[config.mk]
export PLATFORM = ihp-sg13g2
export DESIGN_NAME = alu_sequencer_flat
export DESIGN_NICKNAME = d
export VERILOG_FILES = /design/src/rtl/alu_seq_pkg.sv /design/src/rtl/alu_sequencer_if.sv /design/src/rtl/alu_seq_decode.sv /design/src/rtl/alu_sequencer.sv /design/src/flat_wrapper.sv
export SDC_FILE = /design/constraint.sdc
export NUM_CORES = 1
export LEC_CHECK = 0
export ABC_AREA = 1
export BUFFER_PORTS_ARGS = -buffer_cell sg13g2_buf_2
export CAP_MARGIN = 20
export CORE_MARGIN = 25
export CORE_UTILIZATION = 55
export CTS_CLUSTER_SIZE = 5
export DETAILED_ROUTE_END_ITERATION = 16
export PLACE_DENSITY = 0.87
export SLEW_MARGIN = 0
export SYNTH_ARGS = -nofsm -noshare
export SYNTH_HDL_FRONTEND = slang
export SYNTH_SLANG_ARGS = --single-unit
[constraint.sdc]
create_clock -name CLK -period 2.08 [get_ports CLK]
set_clock_uncertainty 0.15 [all_clocks]
set_input_delay 0 -clock CLK [delete_from_list [all_inputs] [get_ports CLK]]
set_output_delay 0 -clock CLK [all_outputs]
set_load 0.02 [all_outputs]
[src/rtl/alu_seq_pkg.sv]
// Shared types and constants for the ALU/register-file control sequencer.
package alu_seq_pkg;

  typedef enum logic [3:0] {
    OP_ADD  = 4'h0,
    OP_SUB  = 4'h1,
    OP_AND  = 4'h2,
    OP_OR   = 4'h3,
    OP_ADDI = 4'h4,
    OP_SUBI = 4'h5,
    OP_ANDI = 4'h6,
    OP_ORI  = 4'h7,
    OP_BZ   = 4'h8,
    OP_BNZ  = 4'h9,
    OP_JMP  = 4'hA,
    OP_NOP  = 4'hB,
    OP_HALT = 4'hF
  } opcode_e;

  typedef enum logic [1:0] {
    S_FETCH   = 2'd0,
    S_DECODE  = 2'd1,
    S_EXECUTE = 2'd2,
    S_HALTED  = 2'd3
  } state_e;

  localparam logic [1:0] ALU_ADD = 2'b00;
  localparam logic [1:0] ALU_SUB = 2'b01;
  localparam logic [1:0] ALU_AND = 2'b10;
  localparam logic [1:0] ALU_OR  = 2'b11;

  // Instruction field bit positions
  localparam int OP_MSB  = 15;
  localparam int OP_LSB  = 12;
  localparam int RD_MSB  = 11;
  localparam int RD_LSB  = 8;
  localparam int RS1_MSB = 7;
  localparam int RS1_LSB = 4;
  localparam int RS2_MSB = 3;
  localparam int RS2_LSB = 0;
  localparam int IMM_MSB = 7;
  localparam int IMM_LSB = 0;

  // Map the low opcode bits of an ALU instruction onto the datapath ALU select.
  function automatic logic [1:0] alu_sel(input logic [1:0] op_lo);
    logic [1:0] sel;
    case (op_lo)
      2'b00:   sel = ALU_ADD;
      2'b01:   sel = ALU_SUB;
      2'b10:   sel = ALU_AND;
      default: sel = ALU_OR;
    endcase
    return sel;
  endfunction

endpackage

[src/rtl/alu_sequencer_if.sv]
// Instruction-ROM and datapath-control bundle between the sequencer and the datapath.
interface alu_sequencer_if #(
  parameter int PC_W = 8
);
  logic [PC_W-1:0] imem_addr;
  logic [15:0]     imem_rdata;
  logic            zero;
  logic [1:0]      ALUControl;
  logic            ALUSrc;
  logic [3:0]      RA1;
  logic [3:0]      RA2;
  logic [3:0]      WA;
  logic [7:0]      immediate;
  logic            write_enable;

  modport master (
    output imem_addr, ALUControl, ALUSrc, RA1, RA2, WA, immediate, write_enable,
    input  imem_rdata, zero
  );

  modport slave (
    input  imem_addr, ALUControl, ALUSrc, RA1, RA2, WA, immediate, write_enable,
    output imem_rdata, zero
  );
endinterface

[src/rtl/alu_seq_decode.sv]
// Combinational instruction decode: IR to datapath controls and instruction class.
module alu_seq_decode
  import alu_seq_pkg::*;
(
  input  logic [15:0] ir_i,
  output logic [1:0]  alu_ctrl_o,
  output logic        alu_src_o,
  output logic [3:0]  ra1_o,
  output logic [3:0]  ra2_o,
  output logic [3:0]  wa_o,
  output logic [7:0]  imm_o,
  output logic [7:0]  target_o,
  output logic        is_alu_o,
  output logic        is_branch_o,
  output logic        br_uncond_o,
  output logic        br_on_zero_o,
  output logic        is_halt_o
);

  opcode_e    op;
  logic [3:0] rd;
  logic [3:0] rs1;
  logic [3:0] rs2;

  assign op       = opcode_e'(ir_i[OP_MSB:OP_LSB]);
  assign rd       = ir_i[RD_MSB:RD_LSB];
  assign rs1      = ir_i[RS1_MSB:RS1_LSB];
  assign rs2      = ir_i[RS2_MSB:RS2_LSB];
  assign target_o = ir_i[IMM_MSB:IMM_LSB];

  // Non-ALU instructions drive all datapath controls to zero.
  always_comb begin
    alu_ctrl_o   = '0;
    alu_src_o    = 1'b0;
    ra1_o        = '0;
    ra2_o        = '0;
    wa_o         = '0;
    imm_o        = '0;
    is_alu_o     = 1'b0;
    is_branch_o  = 1'b0;
    br_uncond_o  = 1'b0;
    br_on_zero_o = 1'b0;
    is_halt_o    = 1'b0;
    case (op)
      OP_ADD, OP_SUB, OP_AND, OP_OR: begin
        alu_ctrl_o = alu_sel(ir_i[OP_LSB+1:OP_LSB]);
        ra1_o      = rs1;
        ra2_o      = rs2;
        wa_o       = rd;
        is_alu_o   = 1'b1;
      end
      OP_ADDI, OP_SUBI, OP_ANDI, OP_ORI: begin
        alu_ctrl_o = alu_sel(ir_i[OP_LSB+1:OP_LSB]);
        alu_src_o  = 1'b1;
        imm_o      = ir_i[IMM_MSB:IMM_LSB];
        ra1_o      = rd;
        wa_o       = rd;
        is_alu_o   = 1'b1;
      end
      OP_BZ: begin
        is_branch_o  = 1'b1;
        br_on_zero_o = 1'b1;
      end
      OP_BNZ: begin
        is_branch_o = 1'b1;
      end
      OP_JMP: begin
        is_branch_o = 1'b1;
        br_uncond_o = 1'b1;
      end
      OP_HALT: begin
        is_halt_o = 1'b1;
      end
      default: ;
    endcase
  end

endmodule

[src/rtl/alu_sequencer.sv]
// Multi-cycle fetch/decode/execute controller for the ALU/register-file datapath.
//
// state     | meaning
// ----------+-----------------------------------------------------------
// S_FETCH   | imem_addr=PC presented, ROM word arrives next cycle
// S_DECODE  | ROM word captured into IR at the end of this cycle
// S_EXECUTE | controls valid, write strobe for ALU ops, PC/flag update
// S_HALTED  | absorbing after HALT until reset, no writes
module alu_sequencer
  import alu_seq_pkg::*;
#(
  parameter int              PC_W     = 8,
  parameter logic [PC_W-1:0] RESET_PC = '0
) (
  input  logic                   CLK,
  input  logic                   reset,
  input  logic                   enable,
  alu_sequencer_if.master        bus,
  output logic                   halted,
  output logic [PC_W-1:0]        pc
);

  state_e          state_q;
  logic [PC_W-1:0] pc_q;
  logic [PC_W-1:0] pc_d;
  logic [15:0]     ir_q;
  logic            flag_q;
  logic            halted_q;

  logic [7:0] target;
  logic       is_alu;
  logic       is_branch;
  logic       br_uncond;
  logic       br_on_zero;
  logic       is_halt;

  alu_seq_decode u_decode (
    .ir_i         (ir_q),
    .alu_ctrl_o   (bus.ALUControl),
    .alu_src_o    (bus.ALUSrc),
    .ra1_o        (bus.RA1),
    .ra2_o        (bus.RA2),
    .wa_o         (bus.WA),
    .imm_o        (bus.immediate),
    .target_o     (target),
    .is_alu_o     (is_alu),
    .is_branch_o  (is_branch),
    .br_uncond_o  (br_uncond),
    .br_on_zero_o (br_on_zero),
    .is_halt_o    (is_halt)
  );

  // Reset gates the strobe combinationally so an EXECUTE hit by reset never writes.
  assign bus.write_enable = (state_q == S_EXECUTE) && is_alu && enable && !reset;
  assign bus.imem_addr    = pc_q;
  assign pc               = pc_q;
  assign halted           = halted_q;

  // Next PC at EXECUTE exit: BZ takes when flag=1, BNZ when flag=0, JMP always.
  always_comb begin
    pc_d = pc_q + PC_W'(1);
    if (is_branch && (br_uncond || (flag_q == br_on_zero))) begin
      pc_d = PC_W'(target);
    end
  end

  // Sequencer FSM with PC, IR, zero flag and halted registers.
  always_ff @(posedge CLK) begin
    if (reset) begin
      state_q  <= S_FETCH;
      pc_q     <= RESET_PC;
      ir_q     <= '0;
      flag_q   <= 1'b0;
      halted_q <= 1'b0;
    end else if (enable) begin
      case (state_q)
        S_FETCH: begin
          state_q <= S_DECODE;
        end
        S_DECODE: begin
          ir_q    <= bus.imem_rdata;
          state_q <= S_EXECUTE;
        end
        S_EXECUTE: begin
          if (is_halt) begin
            state_q  <= S_HALTED;
            halted_q <= 1'b1;
          end else begin
            state_q <= S_FETCH;
            pc_q    <= pc_d;
            if (is_alu) begin
              flag_q <= bus.zero;
            end
          end
        end
        default: begin
          state_q <= S_HALTED;
        end
      endcase
    end
  end

endmodule

[src/flat_wrapper.sv]
// flat-port wrapper written by rule: the top's interface ports become plain ports
module alu_sequencer_flat import alu_seq_pkg::*;
#(
  parameter int              PC_W     = 8,
  parameter logic [PC_W-1:0] RESET_PC = '0
)
  (CLK, reset, enable, halted, pc, bus_imem_addr, bus_ALUControl, bus_ALUSrc, bus_RA1, bus_RA2, bus_WA, bus_immediate, bus_write_enable, bus_imem_rdata, bus_zero);
  alu_sequencer_if #(.PC_W(PC_W)) bus_i ();
  input  logic CLK;
  input  logic reset;
  input  logic enable;
  output logic halted;
  output logic [PC_W-1:0] pc;
  output wire logic [$bits(bus_i.imem_addr)-1:0] bus_imem_addr;
  output wire logic [$bits(bus_i.ALUControl)-1:0] bus_ALUControl;
  output wire logic [$bits(bus_i.ALUSrc)-1:0] bus_ALUSrc;
  output wire logic [$bits(bus_i.RA1)-1:0] bus_RA1;
  output wire logic [$bits(bus_i.RA2)-1:0] bus_RA2;
  output wire logic [$bits(bus_i.WA)-1:0] bus_WA;
  output wire logic [$bits(bus_i.immediate)-1:0] bus_immediate;
  output wire logic [$bits(bus_i.write_enable)-1:0] bus_write_enable;
  input wire logic [$bits(bus_i.imem_rdata)-1:0] bus_imem_rdata;
  input wire logic [$bits(bus_i.zero)-1:0] bus_zero;
  assign bus_imem_addr = bus_i.imem_addr;
  assign bus_ALUControl = bus_i.ALUControl;
  assign bus_ALUSrc = bus_i.ALUSrc;
  assign bus_RA1 = bus_i.RA1;
  assign bus_RA2 = bus_i.RA2;
  assign bus_WA = bus_i.WA;
  assign bus_immediate = bus_i.immediate;
  assign bus_write_enable = bus_i.write_enable;
  assign bus_i.imem_rdata = bus_imem_rdata;
  assign bus_i.zero = bus_zero;
  alu_sequencer #(.PC_W(PC_W), .RESET_PC(RESET_PC)) u_core (.CLK(CLK), .reset(reset), .enable(enable), .bus(bus_i), .halted(halted), .pc(pc));
endmodule
# After elaboration in Yosys (flattened, before gate mapping)
# Index checks and enable logic that the tools add are counted.
[word_totals] output_inout_bits=41 wordCells=55 in_bits=20 ff_bits=28
[op_classes] reduce_logical=17 eq_ne=16 muxes=15 bitwise_logic=1 add_sub_neg=1
[op_table] operator="equality test 4 x 3 -> 1 bit (second input constant)" count=4
[op_table] operator="equality test 4 bit (second input constant)" count=4
[op_table] operator="2-to-1 mux 8 bit" count=2
[op_table] operator="one-hot mux 2 bit (3 select lines)" count=2
[op_table] operator="adder 8 x 1 -> 8 bit (second input constant)" count=1
[op_table] operator="equality test 4 x 2 -> 1 bit (second input constant)" count=2
[op_table] operator="2-to-1 mux 4 bit" count=2
[op_table] operator="one-hot mux 4 bit (2 select lines)" count=1
[op_table] operator="OR reduction 4 bit" count=2
[op_table] operator="OR reduction 8 bit" count=1
[op_table] operator="2-to-1 mux 1 bit" count=6
[op_table] operator="AND reduction 3 bit" count=2
[op_table] operator="equality test 2 x 1 -> 1 bit (second input constant)" count=2
[op_table] operator="equality test 2 bit (second input constant)" count=2
[op_table] operator="equality test 4 x 1 -> 1 bit (second input constant)" count=1
[op_table] operator="logical AND 1 bit" count=4
[op_table] operator="logical NOT 2 bit" count=2
[op_table] operator="logical NOT 4 bit" count=1
[op_table] operator="2-to-1 mux 2 bit" count=2
[op_table] operator="AND reduction 4 bit" count=1
[op_table] operator="OR reduction 3 bit" count=1
[op_table] operator="AND reduction 2 bit" count=1
[op_table] operator="equality test 1 bit" count=1
[op_table] operator="logical NOT 1 bit" count=1
[op_table] operator="other kinds (2)" count=2

# Longest topological paths before layout
# Gate-level depths: netlist of the first run.
[logic_depth] depth_word=6 ltp_mapped=9 mapped_depth_nobuf=9

# Cells and area by module
# Synthesis of the first run repeated with hierarchy kept, for this count alone.
[hier_totals] cells_unflattened=232 area_unflattened_um2=3099.0
[by_module_without_submodules] mod="alu_sequencer" cells_each=176 area_per_inst_um2=2600.0 n_inst=1 seq_area_each_um2=1371.7
[by_module_without_submodules] mod="alu_seq_decode" cells_each=56 area_per_inst_um2=499.0 n_inst=1 seq_area_each_um2=0.0

# Least setup slack after synthesis of the first run
# Ideal clock, no wire load.
[synth_path] path_type="register to register" start="register u_core.pc_q[1], in the netlist u_core.bus.imem_addr[1]" end="register u_core.pc_q[5], in the netlist u_core.bus.imem_addr[5]" path_slack_ns=1.031 stages_incl_launch_ff=8 n_path_buf=0 arrival_ns=0.775 period_less_slack_ns=1.049 required_time_ns=1.806 setup_time_ns=0.124 path_cell_list="dfrbpq_1 > nand2_2 > nor2_1 > inv_1 > nor3_1 > nor2b_1 > o21ai_1 > a21oi_1"
[synth_via] elab_chain_cells=2
[synth_lines] element="start, declared" line_no="alu_sequencer.sv:24" source="logic [PC_W-1:0] pc_q;"
[synth_lines] element="start signal, assigned" line_no="alu_sequencer.sv:90" source="pc_q <= pc_d;"
[synth_lines] element="adder 8 x 1 -> 8 bit" line_no="alu_sequencer.sv:61" source="pc_d = pc_q + PC_W'(1);"
[synth_lines] element="2-to-1 mux 8 bit" line_no="alu_sequencer.sv:62" source="if (is_branch && (br_uncond || (flag_q == br_on_zero))) begin"
# No other way between the ends.
# A chain may end at the register's enable or synchronous reset.

# Final worst setup path of the first run
[layout_path] start="input enable" end="register u_core.ir_q[13]"
[layout_via] elab_chain_cells=1
[layout_lines] element="start, declared" line_no="flat_wrapper.sv:11" source="input logic enable;"
[layout_lines] element="AND reduction 2 bit (no source line)"
[layout_lines] element="end signal, assigned" line_no="alu_sequencer.sv:81" source="ir_q <= bus.imem_rdata;"
[layout_lines] element="end, declared" line_no="alu_sequencer.sv:26" source="logic [15:0] ir_q;"
# No other way between the ends.

==> impl_metrics.yaml, run 1 <==
sta:
  max_freq_mhz: 604
  slew-limit-headroom: 0.919
  drv_fanout: 0
  setup_violations: 0
  setup_tns_ns: 0
  final-hold-violation-count: 0
  worst_slew_pin_slew_ns: 0.203
  rsz0062_at_grt: "false"
  finalMaxSlewViolations: 0
  fin_crit_ns: 1.65
  min_period_over_period: 0.795
die:
  coreArea_sq_um: 4830
  start_util: 0.586
  die_area_sq_um: 14800
  rows: 18
  die_width_microns: 122
  io_pins: 61
  floorplan.tapcells: 0
  die_h_microns: 122
worst_setup_path:
  cp_data_arrival_time_ns: 1.59
  required_ns: 2.01
  cp_common_cell: "dlygate4sd3_1"
  cpMaxStageDelayCell: "dlygate4sd3_1"
  crit_type: "in2reg"
  cp_cell_sequence: "dlygate4sd3_1, buf_2, nand2_1, nor2_1, inv_1, buf_1, o21ai_1, dlygate4sd3_1, a21oi_1"
  critPathCaptureType: "flop"
  critPathMaxStageDelay_ns: 0.40
  critPathLaunchType: "input port"
  path_max_fanout: 7
cts:
  cts-htree-levels: 2
  cts.sink_count: 28
  cts_resized: 0
  cts_buffers: 5
  cts_root_buf: "buf_4"
  clk_pin_slew_ns: 0.05
  postCtsSetupBuffers: 0
  hold_buffers: 25
  clock_path_buffers: 2
  worstSkewPairLatency_ns: 0.20
  cts_tree: "built"
layout:
  final_area_sq_um: 3990
  num_antenna_cells: 0
  post-route-util: 0.826
  area_delta_synth_final_pct: 40.9
  drive_above_1_share: 0.259
  fin_cells: 316
  finalNetCount: 338
global_routing:
  antenna_found_initial: 0
  grt_pass1_wl_microns: 10800
  grtUsageTotal: 0.0681
  grt_max_degree: 9
  grt_pass1_vias: 1645
  overflow: 0
synthesis:
  synthTopCellsByCount: "a21oi_1 (31), dfrbpq_1 (28), o21ai_1 (28), inv_1 (27), nor2_1 (26)"
  syn_area_sq_um: 2830
  yosys.cell_count.top_type: "a21oi_1"
  ys_ff_latch: 28
  synth_top_area_share: 0.484
  synthTopCellsByArea: "dfrbpq_1 (48%), a21oi_1 (9.9%), o21ai_1 (9.0%), nor2_1 (6.7%), nand2_1 (5.4%)"
  synth_top_area_cell: "dfrbpq_1"
  yosysWarnings: 1
  syn_avg_cell_area_sq_um: 13.8
  synthCells: 205
  ys_types: 21
  synthFlopType: "dfrbpq_1"
  ys_seq_area_frac: 0.484
run:
  maxCapViolCount: 0
placement:
  place_congestion: 0.546
  placed_cells_incl_taps: 286
  dpl.hpwl_microns: 5270
  portBuffers: 60
  place_area_sq_um: 3510
detailed_routing:
  vias_per_cell: 5.23
  wl_per_cell_microns: 22.7
  routed_wirelength_microns: 7180
  ant_nets: 0
  drc: 0
  drtPass1Iterations: 4
  via_count: 1654
  drtIter0Drc: 106
pwr:
  p_leak_nw: 80.2
  power_w: 0.00112
  p_per_area_nw_per_um2: 280
  vdd_drop_max_v: 0.00220
min_path:
  min_path_type: "reg2reg"
run_status:
  status: "finished, final reports clean"
-- through the flow --
step / hold WS, ns / setup slack (ns)
2_1_floorplan: -0.0505 / 1.03
3_3_place_gp: 0.0251 / 0.806
6_report: 0.140 / 0.426
5_1_grt: 0.168 / 0.358
4_1_cts: 0.147 / 0.506
3_5_place_dp: 0.0275 / 0.739
-- final cells by class --
class / instances / area [sq um]
inverter: 32 / 194
tie: 28 / 203
sequential: 28 / 1370
fill: 208 / 842
multi-input combinational: 129 / 1130
clock buffer: 5 / 72.6
timing repair buffer: 94 / 1020
-- cells by family (layout without fill, tap and decap cells) --
logic type	count (synthesis)	count (layout)	synth area share
AND/OR/NAND/NOR	69	69	0.206
AO/OA/AOI/OAI	60	60	0.194
buffers and inverters	47	131	0.113
flip-flops	28	28	0.484
other	1	28	0.00256
-- worst max-delay path, delay by kind of cell --
family | cells | cell delay [ns]
AO/OA/AOI/OAI | 2 | 0.16
buffers and inverters | 5 | 1.18
AND/OR/NAND/NOR | 2 | 0.24
-- sequential cells by signal, summed over array words and instances, names as in the netlist --
register	flops
u_core.halted	1
u_core.flag_q	1
u_core.state_q	2
u_core.ir_q	16
u_core.bus.imem_addr	8
-- cells in the final DEF, fill, tap and decap left out, drive strengths merged --
| cell type | instances |
|---|---|
| buf | 74 |
| inv | 32 |
| a21oi | 31 |
| nor2 | 30 |
| o21ai | 28 |
| dfrbpq | 28 |
| tiehi | 28 |
| nand2 | 26 |
| dlygate4sd3 | 25 |
| nor3 | 6 |
| nor2b | 3 |
| nand4 | 2 |
| nand3 | 1 |
| nand2b | 1 |
| a221oi | 1 |
-- per-layer routing --
| metal | track usage | up-vias | wire length, microns |
|---|---|---|---|
| Metal5 | 0 | - | 0 |
| Metal4 | 0 | 0 | 158 |
| Metal3 | 0.103 | 36 | 3080 |
| Metal2 | 0.178 | 751 | 3940 |
| Metal1 | - | 867 | - |
-- worst paths after layout --
kind	endpoint	startpoint	depth (start not counted)	slack [ns]
max reg2reg	u_core.ir_q[13]$_SDFFE_PP0P_	u_core.state_q[0]$_SDFFE_PP0P_	7	0.44
min reg2reg	u_core.halted$_SDFFE_PP0P_	u_core.halted$_SDFFE_PP0P_	2	0.14
max	u_core.ir_q[13]$_SDFFE_PP0P_	enable	9	0.43
min	u_core.halted$_SDFFE_PP0P_	u_core.halted$_SDFFE_PP0P_	2	0.14
-- report_power, final --
part / switching, W / internal (W) / total (W)
logic: 0.0000823 / 0.0000650 / 0.000147
registers: 0.0000101 / 0.000755 / 0.000766
clock network: 0.000115 / 0.0000891 / 0.000204
total: 0.000208 / 0.000910 / 0.00112
Power figures use the tool's default switching activity.
==> run 2, diff against run 1 <==
- CORE_UTILIZATION: 55 -> 46
- PLACE_DENSITY: 0.87 -> 0.77
- clock period: 2.08 -> 1.5 ns (I/O delays scaled with it)
==> run 2 against run 1 <==
- core utilization shrank 16 points
- clock power grew 34%
- worst setup slack got worse by 0.30 ns
- die area grew 11%
- via count shrank 5.1%
- routed wire length shrank 6.4%
- count of clock-buffer cells in the layout did not move
- final cell count fell by 0.63%
- sequential power grew 38%
- critical endpoint is now u_core.flag_q$_SDFFE_PP0P_
- highest routed layer unchanged
==> impl_metrics.yaml, run 2 (synthesis results as in run 1) <==
pwr:
  p_clk_frac: 0.179
  combPwrFrac: 0.126
  p_leak_nw: 143
  power_w: 0.00153
  p_per_area_nw_per_um2: 388
  p_seq_frac: 0.695
  p_int_w: 0.00125
  vdd_drop_max_v: 0.00583
  power.share.switching: 0.179
  p_switching_w: 0.000274
worst_setup_path:
  cp_data_arrival_time_ns: 1.30
  required_ns: 1.43
  path_max_fanout: 3
  critPathLaunchType: "input port"
  crit_type: "in2reg"
  critPathCaptureType: "flop"
placement:
  portBuffers: 60
  place_area_sq_um: 3510
  place_congestion: 0.544
  dpl.hpwl_microns: 5320
  placed_cells_incl_taps: 286
layout:
  fin_cells: 314
  num_antenna_cells: 0
  largest-register: "u_core.ir_q"
  final_area_sq_um: 3940
  most-common-layout-cells: "buf_2 (60), a21oi_1 (31), o21ai_1 (28), dfrbpq_1 (28), tiehi (28)"
  finalNetCount: 336
  area_delta_synth_final_pct: 39.1
  largest_reg_flops: 16
  final_common_cell: "buf_2"
  post-route-util: 0.670
  drive_above_1_share: 0.261
global_routing:
  antenna_found_initial: 0
  grt_max_degree: 9
  grt_pass1_wl_microns: 10400
  grtUsageTotal: 0.0584
  overflow: 0
  grt_pass1_vias: 1581
sta:
  min_period_over_period: 0.914
  slew-limit-headroom: 0.923
  fin_crit_ns: 1.37
  drv_fanout: 0
  setup_tns_ns: 0
  finalMaxSlewViolations: 0
  setup_violations: 0
  max_freq_mhz: 730
  final-hold-violation-count: 0
  rsz0062_at_grt: "false"
  worst_slew_pin_slew_ns: 0.192
cts:
  cts.sink_count: 28
  cts_tree: "built"
  clock_path_buffers: 2
  cts_buffers: 5
  clk_pin_slew_ns: 0.05
  cts_resized: 0
  cts-htree-levels: 2
  cts_root_buf: "buf_4"
  worstSkewPairLatency_ns: 0.19
die:
  die_width_microns: 128
  floorplan.tapcells: 0
  coreArea_sq_um: 5880
  die_area_sq_um: 16500
  die_h_microns: 128
  io_pins: 61
  start_util: 0.482
  rows: 20
detailed_routing:
  ant_nets: 0
  wl_per_cell_microns: 21.4
  drtPass1Iterations: 4
  vias_per_cell: 5.00
  drc: 0
  drtIter0Drc: 71
  routed_wirelength_microns: 6720
  via_count: 1569
min_path:
  min_path_type: "reg2reg"
run_status:
  status: "finished, final reports clean"
run:
  maxCapViolCount: 0
run 2: cell types whose count changed in the layout (fill, tap and decap cells not counted), sizes merged:
cell and change:
dlygate4sd3 -4, buf +2
run 2: critical path, stage by stage:
cell and delay [ns]:
dlygate4sd3_1 0.35, buf_2 0.09, inv_2 0.04, nor3_2 0.14, inv_1 0.07, nor2_1 0.09
o21ai_1 0.07, a21oi_1 0.07, dlygate4sd3_1 0.37
run 2: final timing paths:
| kind | slack (ns) | cells after the start | startpoint | to |
|---|---|---|---|---|
| max | 0.13 | 9 | enable | u_core.flag_q$_SDFFE_PP0P_ |
| min | 0.15 | 2 | u_core.halted$_SDFFE_PP0P_ | u_core.halted$_SDFFE_PP0P_ |
| max reg2reg | 0.14 | 5 | u_core.ir_q[15]$_SDFFE_PP0P_ | u_core.state_q[0]$_SDFFE_PP0P_ |
| min reg2reg | 0.15 | 2 | u_core.halted$_SDFFE_PP0P_ | u_core.halted$_SDFFE_PP0P_ |
run 2: final cells by class:
cell class              instances  area, sq um
fillers                       314         1940
flip-flops and latches         28         1370
multi-input cells             129         1130
repair buffers                 92          967
tie cells                      28          203
inverters                      32          194
clock buffers                   5         72.6
run 2: power groups by stage:
stage	registers [W]	logic, W	clock network, W
floorplan	0.00107	0.0000978	0
global placement	0.00108	0.000154	0
detailed placement	0.00108	0.000157	0
CTS	0.00106	0.000191	0.000281
global route	0.00106	0.000212	0.000310
finish	0.00106	0.000192	0.000274
run 2: stage by stage:
step | hold WS [ns] | setup slack, ns
2_1_floorplan | -0.0505 | 0.451
5_1_grt | 0.175 | 0.0330
3_5_place_dp | 0.0294 | 0.307
3_3_place_gp | 0.0178 | 0.343
4_1_cts | 0.146 | 0.153
6_report | 0.150 | 0.129
run 2: routing by layer:
| metal | track usage | up-vias | wire length, microns |
|---|---|---|---|
| Metal3 | 0.0854 | 33 | 2850 |
| Metal1 | - | 869 | - |
| Metal5 | 0 | - | 0 |
| Metal2 | 0.157 | 667 | 3760 |
| Metal4 | 0 | 0 | 105 |
run 2: what timing repair did:
| action | CTS | global route |
|---|---|---|
| hold buffers | 21 | 0 |
| endpoints found under the hold margin | 28 | 0 |
| setup endpoints to repair | 0 | 1 |
| setup buffers | 0 | 2 |
==> run 3, diff against run 2 <==
- ABC_AREA: 1 -> not set
==> run 3 against run 2 <==
- register-to-register slack worse by 0.05 ns
- sequential power about the same
- final cell count up 4.5%
- worst setup slack got worse by 0.037 ns
- non-clock buffer count grew 19
- largest power group unchanged
==> impl_metrics.yaml, run 3 <==
die:
  floorplan.tapcells: 0
  io_pins: 61
  die_h_microns: 130
  rows: 20
  coreArea_sq_um: 6020
  die_area_sq_um: 17000
  start_util: 0.492
  die_width_microns: 130
global_routing:
  grt_pass1_wl_microns: 11100
  antenna_found_initial: 0
  grt-busiest-layer: "Metal2"
  grt_max_degree: 9
  grt_pass1_vias: 1695
  use_metal2: 0.157
  overflow: 0
  grt_util_metal4: 0
  grtUsageTotal: 0.0573
  use_metal3: 0.0807
sta:
  finalMaxSlewViolations: 0
  min_period_over_period: 0.938
  worst_slew_pin_slew_ns: 0.371
  slew-limit-headroom: 0.852
  fin_ws_ns: 0.0924
  drv_fanout: 0
  fin_crit_ns: 1.41
  max_freq_mhz: 710
  rsz0062_at_grt: "false"
  setup_tns_ns: 0
  setup_violations: 0
  final-hold-violation-count: 0
cts:
  cts_tree: "built"
  cts-htree-levels: 2
  clk_pin_slew_ns: 0.05
  postCtsSetupBuffers: 0
  cts_root_buf: "buf_4"
  worstSkewPairLatency_ns: 0.21
  clock_path_buffers: 2
  cts_buffers: 5
  cts.sink_count: 28
worst_setup_path:
  crit_type: "reg2reg"
  path_max_fanout: 5
  timing.rr.start: "u_core.state_q[1]$_SDFFE_PP0P_"
  crit_start: "u_core.state_q[1]$_SDFFE_PP0P_"
  critPathCaptureType: "flop"
  critPathLaunchType: "flop"
  required_ns: 1.44
  cp_data_arrival_time_ns: 1.35
min_path:
  hp-start: "reset"
  min_path_type: "in2reg"
detailed_routing:
  drc: 0
  drtIter0Drc: 108
  wl_per_cell_microns: 21.9
  drtPass1Iterations: 4
  via_count: 1665
  routed_wirelength_microns: 7190
  ant_nets: 0
  vias_per_cell: 5.08
run_status:
  status: "finished, final reports clean"
placement:
  portBuffers: 60
  dpl.hpwl_microns: 5450
  dp_slack_ns: 0.207
  placed_cells_incl_taps: 291
  place_congestion: 0.506
synthesis:
  synthTopCellsByArea: "dfrbpq_1 (46%), nand2_1 (10%), a21oi_1 (7.0%), nor2_1 (5.4%), mux2_1 (4.3%)"
  ys_ff_latch: 28
  syn_avg_cell_area_sq_um: 14.5
  syn_area_sq_um: 2960
  synthCells: 205
  synth_top_area_share: 0.463
  ys_seq_area_frac: 0.463
  ys_types: 25
  synth_top_area_cell: "dfrbpq_1"
  synthTopCellsByCount: "nand2_1 (41), dfrbpq_1 (28), a21oi_1 (23), nor2_1 (22), buf_1 (16)"
  synthFlopType: "dfrbpq_1"
  yosys.cell_count.top_type: "nand2_1"
  yosysWarnings: 1
layout:
  most-common-layout-cells: "buf_2 (62), nand2_1 (40), dlygate4sd3_1 (32)"
  largest-register: "u_core.ir_q"
  largest_reg_flops: 16
  num_antenna_cells: 0
  fillCellCount: 298
  final_common_cell: "buf_2"
  finalNetCount: 350
  fin_cells: 328
  area_delta_synth_final_pct: 44.5
  drive_above_1_share: 0.220
pwr:
  power.share.switching: 0.166
  p_seq_frac: 0.701
  p_per_area_nw_per_um2: 347
  p_switching_w: 0.000246
  p_int_w: 0.00124
  vdd_drop_max_v: 0.00553
  combPwrFrac: 0.107
  p_clk_frac: 0.192
  p_leak_nw: 136
  power_w: 0.00149
run:
  maxCapViolCount: 0
==> run 3: final timing paths <==
path                                                              to  slack (ns)  cells after the start
worst min register to register            u_core.halted$_SDFFE_PP0P_        0.16                      2
worst max-delay path                     u_core.ir_q[7]$_SDFFE_PP0P_        0.09                      6
worst max register to register           u_core.ir_q[7]$_SDFFE_PP0P_        0.09                      6
worst min-delay path            u_core.bus.imem_addr[6]$_SDFFE_PP0P_        0.02                      3
==> run 3: worst max-delay path: stages, from the launching register on <==
cell and delay, ns:
dfrbpq_1 0.22, nor2_1 0.11, and2_2 0.17, buf_2 0.12, nand2_1 0.07, a21oi_1 0.08, dlygate4sd3_1 0.38
==> run 3: final cells by class <==
type | count | area [sq um] | share of cell area
Clock buffer | 5 | 72.6 | 0.0169
Inverter | 2 | 10.9 | 0.00254
Multi-Input combinational cell | 154 | 1400 | 0.327
Sequential cell | 28 | 1370 | 0.320
Tie cell | 28 | 203 | 0.0475
Timing Repair Buffer | 111 | 1220 | 0.286
==> run 3: power by group through the flow <==
stage                     Clock (W)  Sequential, W  Combinational, W
after floorplan                   0        0.00105         0.0000673
after global placement            0        0.00106          0.000109
after detailed placement          0        0.00106          0.000111
after CTS                  0.000290        0.00104          0.000154
after global routing       0.000318        0.00104          0.000174
final                      0.000286        0.00104          0.000159
==> run 3: metal layers <==
| layer | vias up | wire, microns |
|---|---|---|
| Metal5 | - | 0 |
| Metal4 | 0 | 130 |
| Metal3 | 30 | 2810 |
| Metal2 | 711 | 4250 |
| Metal1 | 924 | - |
==> run 3: kinds of logic after synthesis <==
kind of cell | count (synthesis) | share of synthesized area
compound gates | 42 | 0.139
buf+inv | 22 | 0.0637
flops | 28 | 0.463
mux | 7 | 0.0429
other cells | 1 | 0.00245
simple gates | 105 | 0.289
==> run 3: timing repair <==
action	4_1_cts	5_1_grt
endpoints found under the hold margin	19	0
hold buffers	32	0
setup endpoints to repair	0	12
gates resized for setup	0	6
==> run 3: metrics by stage <==
step	hold WS [ns]	utilization	cell area, sq um
6_report	0.0246	0.711	4280
5_1_grt	0.0539	0.711	4280
4_1_cts	0.0179	0.708	4270
3_5_place_dp	0.0226	0.609	3670
3_3_place_gp	0.0214	0.609	3670
2_1_floorplan	-0.0442	-	3160
